**src/rtl/fetch_sequencer_if.sv**
```systemverilog
// fetch_sequencer_if: APB read bus between the fetch sequencer (master) and instruction memory (slave)
interface fetch_sequencer_if #(
    parameter int ADDR_W = 32
);
    logic              psel;
    logic              penable;
    logic [ADDR_W-1:0] paddr;
    logic [31:0]       prdata;
    logic              pready;
    logic              pslverr;
    modport master (output psel, penable, paddr, input prdata, pready, pslverr);
    modport slave (input psel, penable, paddr, output prdata, pready, pslverr);
endinterface

```
**src/rtl/fetch_sequencer.sv**
```systemverilog
// fetch_sequencer: APB word fetch split into 16-bit instructions through a 4-entry FIFO with stall and redirect
module fetch_sequencer #(
    parameter int                ADDR_W   = 32,
    parameter logic [ADDR_W-1:0] RESET_PC = '0
) (
    input  logic              clk,
    input  logic              rst,
    fetch_sequencer_if.master bus,
    input  logic              stall,
    input  logic              redirect,
    input  logic [ADDR_W-1:0] redirect_pc,
    output logic              inst_valid,
    output logic [15:0]       inst,
    output logic [ADDR_W-1:0] inst_pc,
    output logic              fetch_err
);
    typedef enum logic [1:0] {IDLE, SETUP, ACCESS, HALT} state_t;
    state_t            state, state_n;
    logic [ADDR_W-1:0] fetch_pc, word_pc, target_pc;
    logic [15:0]       hw_q [4];
    logic [ADDR_W-1:0] pc_q [4];
    logic [1:0]        rd_ptr, wr_ptr, push_n;
    logic [2:0]        count;
    logic              discard, done, keep, err, pop;

    assign word_pc    = fetch_pc & ~ADDR_W'(3);
    assign target_pc  = redirect_pc & ~ADDR_W'(1);
    assign done       = state == ACCESS && bus.pready;
    assign keep       = done && !discard && !redirect;
    assign err        = keep && bus.pslverr;
    assign push_n     = keep && !bus.pslverr ? (fetch_pc[1] ? 2'd1 : 2'd2) : 2'd0;
    assign pop        = inst_valid && !stall;
    assign bus.psel   = state == SETUP || state == ACCESS;
    assign bus.penable = state == ACCESS;
    assign inst_valid = count != 3'd0;
    assign inst       = hw_q[rd_ptr];
    assign inst_pc    = pc_q[rd_ptr];

    // A fetch is only started with room for two halfwords, so pushes never overflow.
    always_comb begin
        state_n = state == SETUP  ? ACCESS :
                  state == ACCESS ? (!bus.pready ? ACCESS : err ? HALT : IDLE) :
                  (redirect || (state == IDLE && count <= 3'd2)) ? SETUP : state;
    end

    always_ff @(posedge clk or posedge rst) begin
        if (rst) begin
            state     <= IDLE;
            bus.paddr <= RESET_PC & ~ADDR_W'(3);
            fetch_pc  <= RESET_PC;
            discard   <= 1'b0;
            fetch_err <= 1'b0;
            count     <= '0;
            rd_ptr    <= '0;
            wr_ptr    <= '0;
            for (int i = 0; i < 4; i++) begin
                hw_q[i] <= '0;
                pc_q[i] <= RESET_PC;
            end
        end else begin
            state <= state_n;
            if (state_n == SETUP)
                bus.paddr <= (redirect ? target_pc : fetch_pc) & ~ADDR_W'(3);
            fetch_pc  <= redirect ? target_pc : push_n != 2'd0 ? word_pc + ADDR_W'(4) : fetch_pc;
            // An in-flight transfer cannot be aborted, so its data is marked for dropping.
            discard   <= redirect && (state == SETUP || (state == ACCESS && !bus.pready)) ? 1'b1 :
                         done ? 1'b0 : discard;
            fetch_err <= redirect ? 1'b0 : err ? 1'b1 : fetch_err;
            if (redirect) begin
                count  <= '0;
                rd_ptr <= '0;
                wr_ptr <= '0;
            end else begin
                count  <= count + {1'b0, push_n} - {2'b0, pop};
                rd_ptr <= rd_ptr + {1'b0, pop};
                wr_ptr <= wr_ptr + push_n;
            end
            if (push_n != 2'd0) begin
                hw_q[wr_ptr] <= fetch_pc[1] ? bus.prdata[31:16] : bus.prdata[15:0];
                pc_q[wr_ptr] <= fetch_pc;
            end
            if (push_n == 2'd2) begin
                hw_q[wr_ptr + 2'd1] <= bus.prdata[31:16];
                pc_q[wr_ptr + 2'd1] <= fetch_pc + ADDR_W'(2);
            end
        end
    end
endmodule

```
**src/flat_wrapper.sv**
```systemverilog
// flat-port wrapper written by rule: the top's interface ports become plain ports
module fetch_sequencer_flat 
#(
    parameter int                ADDR_W   = 32,
    parameter logic [ADDR_W-1:0] RESET_PC = '0
)
  (clk, rst, stall, redirect, redirect_pc, inst_valid, inst, inst_pc, fetch_err, bus_psel, bus_penable, bus_paddr, bus_prdata, bus_pready, bus_pslverr);
  fetch_sequencer_if #(.ADDR_W(ADDR_W)) bus_i ();
  input  logic clk;
  input  logic rst;
  input  logic stall;
  input  logic redirect;
  input  logic [ADDR_W-1:0] redirect_pc;
  output logic inst_valid;
  output logic [15:0] inst;
  output logic [ADDR_W-1:0] inst_pc;
  output logic fetch_err;
  output wire logic [$bits(bus_i.psel)-1:0] bus_psel;
  output wire logic [$bits(bus_i.penable)-1:0] bus_penable;
  output wire logic [$bits(bus_i.paddr)-1:0] bus_paddr;
  input wire logic [$bits(bus_i.prdata)-1:0] bus_prdata;
  input wire logic [$bits(bus_i.pready)-1:0] bus_pready;
  input wire logic [$bits(bus_i.pslverr)-1:0] bus_pslverr;
  assign bus_psel = bus_i.psel;
  assign bus_penable = bus_i.penable;
  assign bus_paddr = bus_i.paddr;
  assign bus_i.prdata = bus_prdata;
  assign bus_i.pready = bus_pready;
  assign bus_i.pslverr = bus_pslverr;
  fetch_sequencer #(.ADDR_W(ADDR_W), .RESET_PC(RESET_PC)) u_core (.clk(clk), .rst(rst), .bus(bus_i), .stall(stall), .redirect(redirect), .redirect_pc(redirect_pc), .inst_valid(inst_valid), .inst(inst), .inst_pc(inst_pc), .fetch_err(fetch_err));
endmodule
```
**config.mk**
```make
export PLATFORM = asap7
export DESIGN_NAME = fetch_sequencer_flat
export DESIGN_NICKNAME = d
export VERILOG_FILES = /design/src/rtl/fetch_sequencer_if.sv /design/src/rtl/fetch_sequencer.sv /design/src/flat_wrapper.sv
export SDC_FILE = /design/constraint.sdc
export NUM_CORES = 1
export LEC_CHECK = 0
export BUFFER_PORTS_ARGS = -buffer_cell BUFx2_ASAP7_75t_R
export CORE_MARGIN = 1.2
export CORE_UTILIZATION = 61
export CORNER = TC
export CTS_BUF_LIST = BUFx8_ASAP7_75t_R
export CTS_CLUSTER_DIAMETER = 5
export CTS_CLUSTER_SIZE = 12
export DETAILED_ROUTE_END_ITERATION = 6
export PLACE_DENSITY = 0.85
export SETUP_SLACK_MARGIN = 40.0
export SYNTH_ARGS = -nofsm -noshare
export SYNTH_HDL_FRONTEND = slang
export SYNTH_SLANG_ARGS = --single-unit
```
**constraint.sdc**
```tcl
# times in ps, capacitances in fF
create_clock -name clk -period 1290 [get_ports clk]
set_clock_uncertainty 15 [all_clocks]
set_input_delay 258 -clock clk [delete_from_list [all_inputs] [get_ports clk]]
set_output_delay 258 -clock clk [all_outputs]
set_load 1 [all_outputs]
```
==> results of run 1 <==
==> synth_stat cells, drive strengths merged <==
cell type / n
AO222: 11
AND2: 72
AO21: 138
OR5: 12
DFFASRHQN: 264
TIELO: 1
OAI21: 30
NAND2: 140
AND5: 3
AO22: 21
INV: 171
OA21: 62
OR4: 18
XOR2: 5
AND3: 31
OR3: 23
BUF: 135
NOR2: 56
NAND3: 1
AO221: 4
AOI21: 104
AO31: 1
AND4: 2
XNOR2: 25
OR2: 3
OA222: 11
AO32: 29
TIEHI: 1
OA211: 89
FA: 1
AOI22: 2
==> how the worst max path moves through the flow <==
stage                           from              endpoint  cells past startpoint
floorplan                        rst  u_core.bus.paddr[10]                      1
global placement            redirect      u_core.pc_q[115]                      7
detailed placement          redirect      u_core.pc_q[115]                      7
CTS                 u_core.rd_ptr[0]           inst_pc[30]                      5
global route        u_core.rd_ptr[0]           inst_pc[29]                      6
finish              u_core.rd_ptr[0]           inst_pc[29]                      6
==> flip-flops by register name, indices dropped and copies added, names as in the netlist <==
name              count
u_core.bus.paddr     30
u_core.pc_q         128
u_core.fetch_pc      31
u_core.state          2
u_core.discard        1
u_core.wr_ptr         2
u_core.fetch_err      1
u_core.count          3
u_core.hw_q          64
u_core.rd_ptr         2
==> cell usage in the layout (no fill, tap or decap), types with 4 or more instances in the layout <==
cell type      n
NAND2x1      139
AO222x2       11
BUFx8         42
INVx1        174
OA21x2        62
BUFx3         14
XNOR2x1        8
INVx2          7
NOR2x1        56
XOR2x2         5
OAI21x1       30
OR3x1         23
INVx3          4
DFFASRHQNx1  264
BUFx2        149
OA222x2       11
AND3x1        31
XNOR2x2       17
AO32x1        29
TIEHIx1      264
AND2x2        72
INVx4          5
AO21x1       136
AO22x1        21
OR4x1         17
AOI21x1      104
OA211x2       89
OR5x1         12
==> power breakdown <==
group / switching (mW) / internal, mW
Combinational: 0.175 / 0.193
Clock: 0.0982 / 0.117
Sequential: 0.0519 / 0.301
==> routing by layer <==
metal	global-route usage	vias to the layer above	wire, um
M7	0	-	0
M6	0	0	0
M5	0.0258	2	144
M4	0.0351	167	754
M3	0.247	1437	2210
M2	0.309	8222	1480
M1	-	5388	-
==> worst reg2reg max path, stage delays in order (launching register included) <==
cell and delay (ps):
DFFASRHQNx1 118, INVx1 103, NAND2x1 23, BUFx3 52, NAND3x1 131, BUFx3 87, OA21x2 39
==> cell type report <==
type / instances / area share
sequential: 264 / 0.420
multi-input combinational: 894 / 0.390
timing repair buffer: 166 / 0.0540
tie: 266 / 0.0488
inverter: 171 / 0.0315
clock buffer: 42 / 0.0308
tap: 136 / 0.0166
clock inverter: 24 / 0.00825
==> kinds of logic (layout without fill, tap and decap cells) <==
group	count (synthesis)	count (layout)
buffers and inverters	306	403
xor gates and xnor gates	30	30
AOI/OAI and AO/OA	502	502
DFF	264	264
adders and majority gates	1	1
and+or+nand+nor	361	361
other	2	266
==> impl_metrics.tcl, run 1 <==
set metrics [dict create \
    outcome "complete, no violations" \
    power.density_mw_per_mm2 3920 \
    area_growth_pct 13.1 \
    dp_hpwl_mm 2.96 \
    ant_nets 0 \
    cts_resized 0 \
    synth_fa_ha_area_frac 0.000968 \
    placed_cells 1896 \
    finalWirelength_mm 4.59 \
    cp_slowest_cell "DFFASRHQNx1" \
    syn_area_um2 211 \
    leakagePower_nw 173 \
    min_period_ps 822 \
    avgViaCountPerCell 7.75 \
    path_cells "BUFx10, BUFx24, NOR2x1, AO21x1, AO21x1, BUFx2" \
    place_congestion 0.570 \
    placed_cell_area_um2 229 \
    hold_end "u_core.fetch_err" \
    drv_slew 0 \
    tritoncts "done" \
    ff_latch_area_um2 100 \
    place_ws_ps 608 \
    rr_endpoint "u_core.pc_q[94]" \
    rsz0062_at_grt "no" \
    cpLargestDelayFamily "buffers and inverters" \
    dr_total_vias 15216 \
    multi_input_area_um2 93.1 \
    grt_pass1_vias 13970 \
    peakVddDrop_mv 1.26 \
    yosys-top-cells-area "DFFASRHQNx1 (47%), NAND2x1 (5.8%), AOI21x1 (5.8%), AO21x1 (5.7%), OA211x2 (4.9%)" \
    min_from "u_core.fetch_err" \
    cts-buffers-inserted 37 \
    worstSkewPairLatency_ps 81 \
    yosys.area.top_type "DFFASRHQNx1" \
    synth_xor_area_frac 0.0234 \
    yosys_warnings 1 \
    fill_cells 1668 \
    num_antenna_cells 0 \
    final_core_util 0.701 \
    grt_start_max_net_pins 169 \
    crit_path_max_fanout 90 \
    worstPathArrival_ps 549 \
    clockBufferDepth 3 \
    max_freq_mhz 1220 \
    tightest_slew_ps 300 \
    cts_setup_buffers 0 \
    nets 1871 \
    critPathBufInv 3 \
    start_util 0.620 \
    synth-simple-area-share 0.154 \
    synth_top_area_share 0.474 \
    die_area_um2 441 \
    finalHoldViolCount 0 \
    worst-r2r-cell-count 6 \
    hold_slack_ps 42.2 \
    crit_path_end_kind "primary output" \
    ys_ff_latch 264 \
    die_h_um 21.0 \
    clkSlewWorstSetupHoldPaths_ps 16 \
    rows 68 \
    drc 0 \
    total_power_mw 0.936 \
    hold_class "register to register" \
    die_w_um 21.0 \
    drive_above_1_share 0.276 \
    ios 154 \
    rrSetupSlack_ps 704 \
    grt_pass1_wl_mm 7.19 \
    first_pass_iters 4 \
    htree_levels 2 \
    synth_cell_types 38 \
    cts_hold_buffers 0 \
    critPathMaxStageDelay_ps 156 \
    grtUsageTotal 0.125 \
    slew_headroom 0.0634 \
    core_um2 340 \
    ys_seq_area_frac 0.474 \
    numPortBuffers 150 \
    synthCells 1466 \
    r2r_start "u_core.fetch_pc[1]" \
    critical_path.startpoint_type "register" \
    synth-compound-area-share 0.263 \
    fin_ws_ps 468 \
    drt_iter0_markers 515 \
    stdcell_area_um2 239 \
    fin_crit_sh 0.637 \
    worstHoldPathCells 1 \
    worstPathRequired_ps 1017 \
    setup-tns-final_ps 0 \
    max_cap_viol_count 0 \
    wl_per_cell_um 2.34 \
    critPathKind "register to primary output" \
    cpMostUsedCell "AO21x1" \
    overflow 0 \
    final-setup-viol-count 0 \
    cts_root_buf "BUFx8" \
    syn-mean-instance-area_um2 0.144 \
    clock_sinks 264 \
    fin_cells 1963 \
    synth_comb_area_leader "compound AO/OA/AOI/OAI gates" \
]
No activity file was read; power rests on OpenSTA's default activity.
==> run 2: changes to the inputs <==
- CORE_UTILIZATION: 61 -> 56
- PLACE_DENSITY: 0.85 -> 0.83
- clock period: 1290 -> 750 ps (I/O delays scaled with it)
==> impl_metrics.tcl, run 2 (synthesized netlist as in run 1, its figures left out) <==
set metrics [dict create \
    fill_cells 1858 \
    crit_path_max_fanout 159 \
    place_congestion 0.545 \
    clkSlewWorstSetupHoldPaths_ps 15 \
    fin_cells 1964 \
    hold_class "register to register" \
    rsz0062_at_grt "no" \
    wirelength_m2_mm 1.60 \
    wl_m3_mm 2.24 \
    start_util 0.569 \
    setup-tns-final_ps 0 \
    wl_m4_um 657 \
    peakVddDrop_mv 3.35 \
    ant_nets 0 \
    cts_hold_buffers 0 \
    outcome "complete, no violations" \
    placed_cells 1903 \
    multi_input_area_um2 93.1 \
    clockBufferDepth 3 \
    area_growth_pct 13.7 \
    die_h_um 21.8 \
    p_seq_frac 0.376 \
    final-setup-viol-count 0 \
    p_switching_mw 0.549 \
    rows 71 \
    nets 1871 \
    place_ws_ps 193 \
    dp_hpwl_mm 2.97 \
    ios 154 \
    die_area_um2 476 \
    max_freq_mhz 1480 \
    top_register "u_core.pc_q" \
    top_regs "u_core.pc_q: 128 flops, u_core.hw_q: 64 flops, u_core.fetch_pc: 31 flops" \
    htree_levels 2 \
    avgViaCountPerCell 7.78 \
    critical_path.startpoint_type "register" \
    cts_root_buf "BUFx8" \
    final_cell_mix "DFFASRHQNx1 (264), TIEHIx1 (264), INVx1 (173), BUFx2 (149), NAND2x1 (139)" \
    min_period_ps 676 \
    worstPathArrival_ps 511 \
    overflow 0 \
    finalHoldViolCount 0 \
    worstSkewPairLatency_ps 82 \
    max_cap_viol_count 0 \
    wl_per_cell_um 2.36 \
    tightest_slew_ps 237 \
    final_core_util 0.647 \
    grt_pass1_wl_mm 7.26 \
    grtUsageTotal 0.116 \
    drt_iter0_markers 463 \
    p_comb_frac 0.395 \
    critPathKind "register to primary output" \
    p_clk_frac 0.230 \
    leakagePower_nw 175 \
    die_w_um 21.8 \
    drive_above_1_share 0.275 \
    finalWirelength_mm 4.64 \
    first_pass_iters 4 \
    core_um2 371 \
    total_power_mw 1.61 \
    cts-buffers-inserted 35 \
    grt_pass1_vias 13658 \
    fin_ws_ps 73.8 \
    slew_headroom 0.259 \
    internal_power_mw 1.06 \
    cts_resized 0 \
    crit_path_end_kind "primary output" \
    drv_slew 0 \
    grt_start_max_net_pins 177 \
    numPortBuffers 150 \
    dr_total_vias 15284 \
    switching_share 0.341 \
    num_antenna_cells 0 \
    clock_sinks 264 \
    power.density_mw_per_mm2 6730 \
    cts_setup_buffers 0 \
    drc 0 \
    largest_reg_flops 128 \
    worstPathRequired_ps 585 \
    tritoncts "done" \
    ff_latch_area_um2 100 \
    fin_crit_sh 0.902 \
]
## run 2: layout make-up
cell class                 count  share of cell area
timing repair buffer         168              0.0576
sequential                   264               0.417
multi-input combinational    894               0.388
clock buffer                  45              0.0328
tap                          142              0.0173
clock inverter                14             0.00620
inverter                     171              0.0317
tie                          266              0.0485
## run 2: power groups by stage
stage	Combinational (mW)	Clock (mW)	Sequential [mW]
final	0.637	0.370	0.606
after global routing	0.672	0.386	0.612
after CTS	0.635	0.371	0.605
after detailed placement	0.632	0	0.613
after global placement	0.626	0	0.611
after floorplan	0.504	0	0.588
## run 2: worst paths after layout
check	end	cells past startpoint	slack [ps]	start
max	inst_pc[29]	6	74	u_core.rd_ptr[0]
min	u_core.pc_q[21]	1	43	u_core.pc_q[21]
max reg2reg	u_core.pc_q[29]	6	267	u_core.fetch_pc[1]
min reg2reg	u_core.pc_q[21]	1	43	u_core.pc_q[21]
max in group asynchronous	u_core.hw_q[10]	4	477	rst
min in group asynchronous	u_core.pc_q[115]	2	65	rst
## run 2: critical path: stages (launching register included)
cell and delay (ps):
DFFASRHQNx1 129, BUFx24 64, BUFx24 39, NAND2x1 45
OA211x2 35, AO21x1 21, BUFx2 22
## run 2: metrics by stage
| step | hold WS [ps] | area, um^2 |
|---|---|---|
| 6_report | 42.7 | 240 |
| 5_1_grt | 44.2 | 240 |
| 4_1_cts | 42.7 | 239 |
| 3_5_place_dp | 43.0 | 230 |
| 3_3_place_gp | 42.4 | 230 |
| 2_1_floorplan | 40.2 | 222 |
## run 2: layer usage
| layer | track usage | share of wire |
|---|---|---|
| M3 | 0.226 | 0.48 |
| M7 | 0 | 0 |
| M2 | 0.290 | 0.34 |
| M6 | 0 | 0 |
| M4 | 0.0289 | 0.14 |
| M5 | 0.0250 | 0.031 |
==> run 3: changes to the inputs <==
- CORE_MARGIN: 1.2 -> 1
==> impl_metrics.tcl, run 3 (synthesized netlist as in run 1, its figures left out) <==
set metrics [dict create \
    clockBufferDepth 3 \
    dp_hpwl_mm 2.92 \
    placed_cells 1905 \
    total_power_mw 1.61 \
    dr_total_vias 15338 \
    cts-buffers-inserted 37 \
    final_core_util 0.646 \
    place_congestion 0.570 \
    max_cap_viol_count 0 \
    top_regs "u_core.pc_q: 128 flops, u_core.hw_q: 64 flops, u_core.fetch_pc: 31 flops" \
    grtUsageTotal 0.119 \
    first_pass_iters 4 \
    wl_m4_um 715 \
    grt_start_max_net_pins 131 \
    grt_pass1_vias 13597 \
    start_util 0.569 \
    tightest_slew_ps 233 \
    numPortBuffers 150 \
    slew_headroom 0.272 \
    crit_path_max_fanout 84 \
    fin_cells 1972 \
    drive_above_1_share 0.278 \
    clkSlewWorstSetupHoldPaths_ps 16 \
    critical_path.startpoint_type "register" \
    final-setup-viol-count 0 \
    finalWirelength_mm 4.55 \
    area_growth_pct 13.6 \
    finalHoldViolCount 0 \
    num_antenna_cells 0 \
    ios 154 \
    critPathKind "register to primary output" \
    fill_cells 1860 \
    fin_ws_ps 152 \
    avgViaCountPerCell 7.78 \
    die_w_um 21.4 \
    drv_slew 0 \
    wl_per_cell_um 2.31 \
    htree_levels 2 \
    largest_reg_flops 128 \
    outcome "complete, no violations" \
    wirelength_m2_mm 1.51 \
    ant_nets 0 \
    worstPathArrival_ps 433 \
    place_ws_ps 206 \
    overflow 0 \
    leakagePower_nw 174 \
    rsz0062_at_grt "no" \
    drc 0 \
    setup-tns-final_ps 0 \
    die_area_um2 458 \
    peakVddDrop_mv 2.17 \
    cts_hold_buffers 0 \
    cts_root_buf "BUFx8" \
    core_um2 371 \
    rows 71 \
    nets 1874 \
    worstSkewPairLatency_ps 82 \
    hold_class "register to register" \
    crit_path_end_kind "primary output" \
    cts_resized 0 \
    die_h_um 21.4 \
    top_register "u_core.pc_q" \
    min_period_ps 598 \
    drt_iter0_markers 521 \
    worstPathRequired_ps 585 \
    grt_pass1_wl_mm 7.10 \
    max_freq_mhz 1670 \
    final_cell_mix "DFFASRHQNx1 (264), TIEHIx1 (264), INVx1 (173), BUFx2 (149), NAND2x1 (139)" \
    cts_setup_buffers 0 \
    tritoncts "done" \
    wl_m3_mm 2.19 \
    fin_crit_sh 0.798 \
    clock_sinks 264 \
    power.density_mw_per_mm2 6730 \
]
run 3: cell types whose count changed in the layout (fill, tap and decap cells not counted), moves of 2 or more:
cell	previous run	this run
INVx2	3	5
BUFx8	45	42
INVx3	2	7
BUFx24	3	1
run 3: worst paths after layout:
kind                                     from               end  slack (ps)  depth (start not counted)
setup / recovery             u_core.rd_ptr[0]       inst_pc[13]         152                          5
hold / removal                u_core.pc_q[12]   u_core.pc_q[12]          42                          1
setup reg to reg           u_core.fetch_pc[1]   u_core.pc_q[79]         219                          6
hold reg to reg               u_core.pc_q[12]   u_core.pc_q[12]          42                          1
max in group asynchronous                 rst   u_core.hw_q[11]         457                          4
min in group asynchronous                 rst  u_core.pc_q[113]          66                          2
run 3: power by group:
part | total [mW] | switching (mW) | internal (mW)
registers | 0.606 | 0.0882 | 0.518
logic | 0.632 | 0.302 | 0.329
clock network | 0.375 | 0.173 | 0.202
total | 1.61 | 0.563 | 1.05
run 3: cell type report:
class	instances	area [um^2]	share of cell area
Clock buffer	42	7.35	0.0307
Clock inverter	24	2.26	0.00943
Inverter	171	7.58	0.0316
Multi-Input combinational cell	894	93.1	0.389
Sequential cell	264	100	0.418
Tap cell	142	4.14	0.0173
Tie cell	266	11.6	0.0486
Timing Repair Buffer	169	13.4	0.0558
run 3: routing by layer:
layer | vias to the layer above | track usage | share of wire
M3 | 1405 | 0.233 | 0.48
M1 | 5394 | - | -
M5 | 2 | 0.0249 | 0.029
M7 | - | 0 | 0
M2 | 8381 | 0.293 | 0.33
M4 | 156 | 0.0333 | 0.16
M6 | 0 | 0 | 0
run 3: critical path, cell delays in order (launching register included):
cell and delay [ps]:
DFFASRHQNx1 137, BUFx10 67, NOR2x1 32, AO21x1 27, AO21x1 24, BUFx2 22
run 3: metrics by stage:
step	hold slack, ps	area, um^2
final	42.2	240
after global routing	44.2	240
after CTS	42.2	239
after detailed placement	42.4	230
after global placement	42.3	230
after floorplan	40.2	222
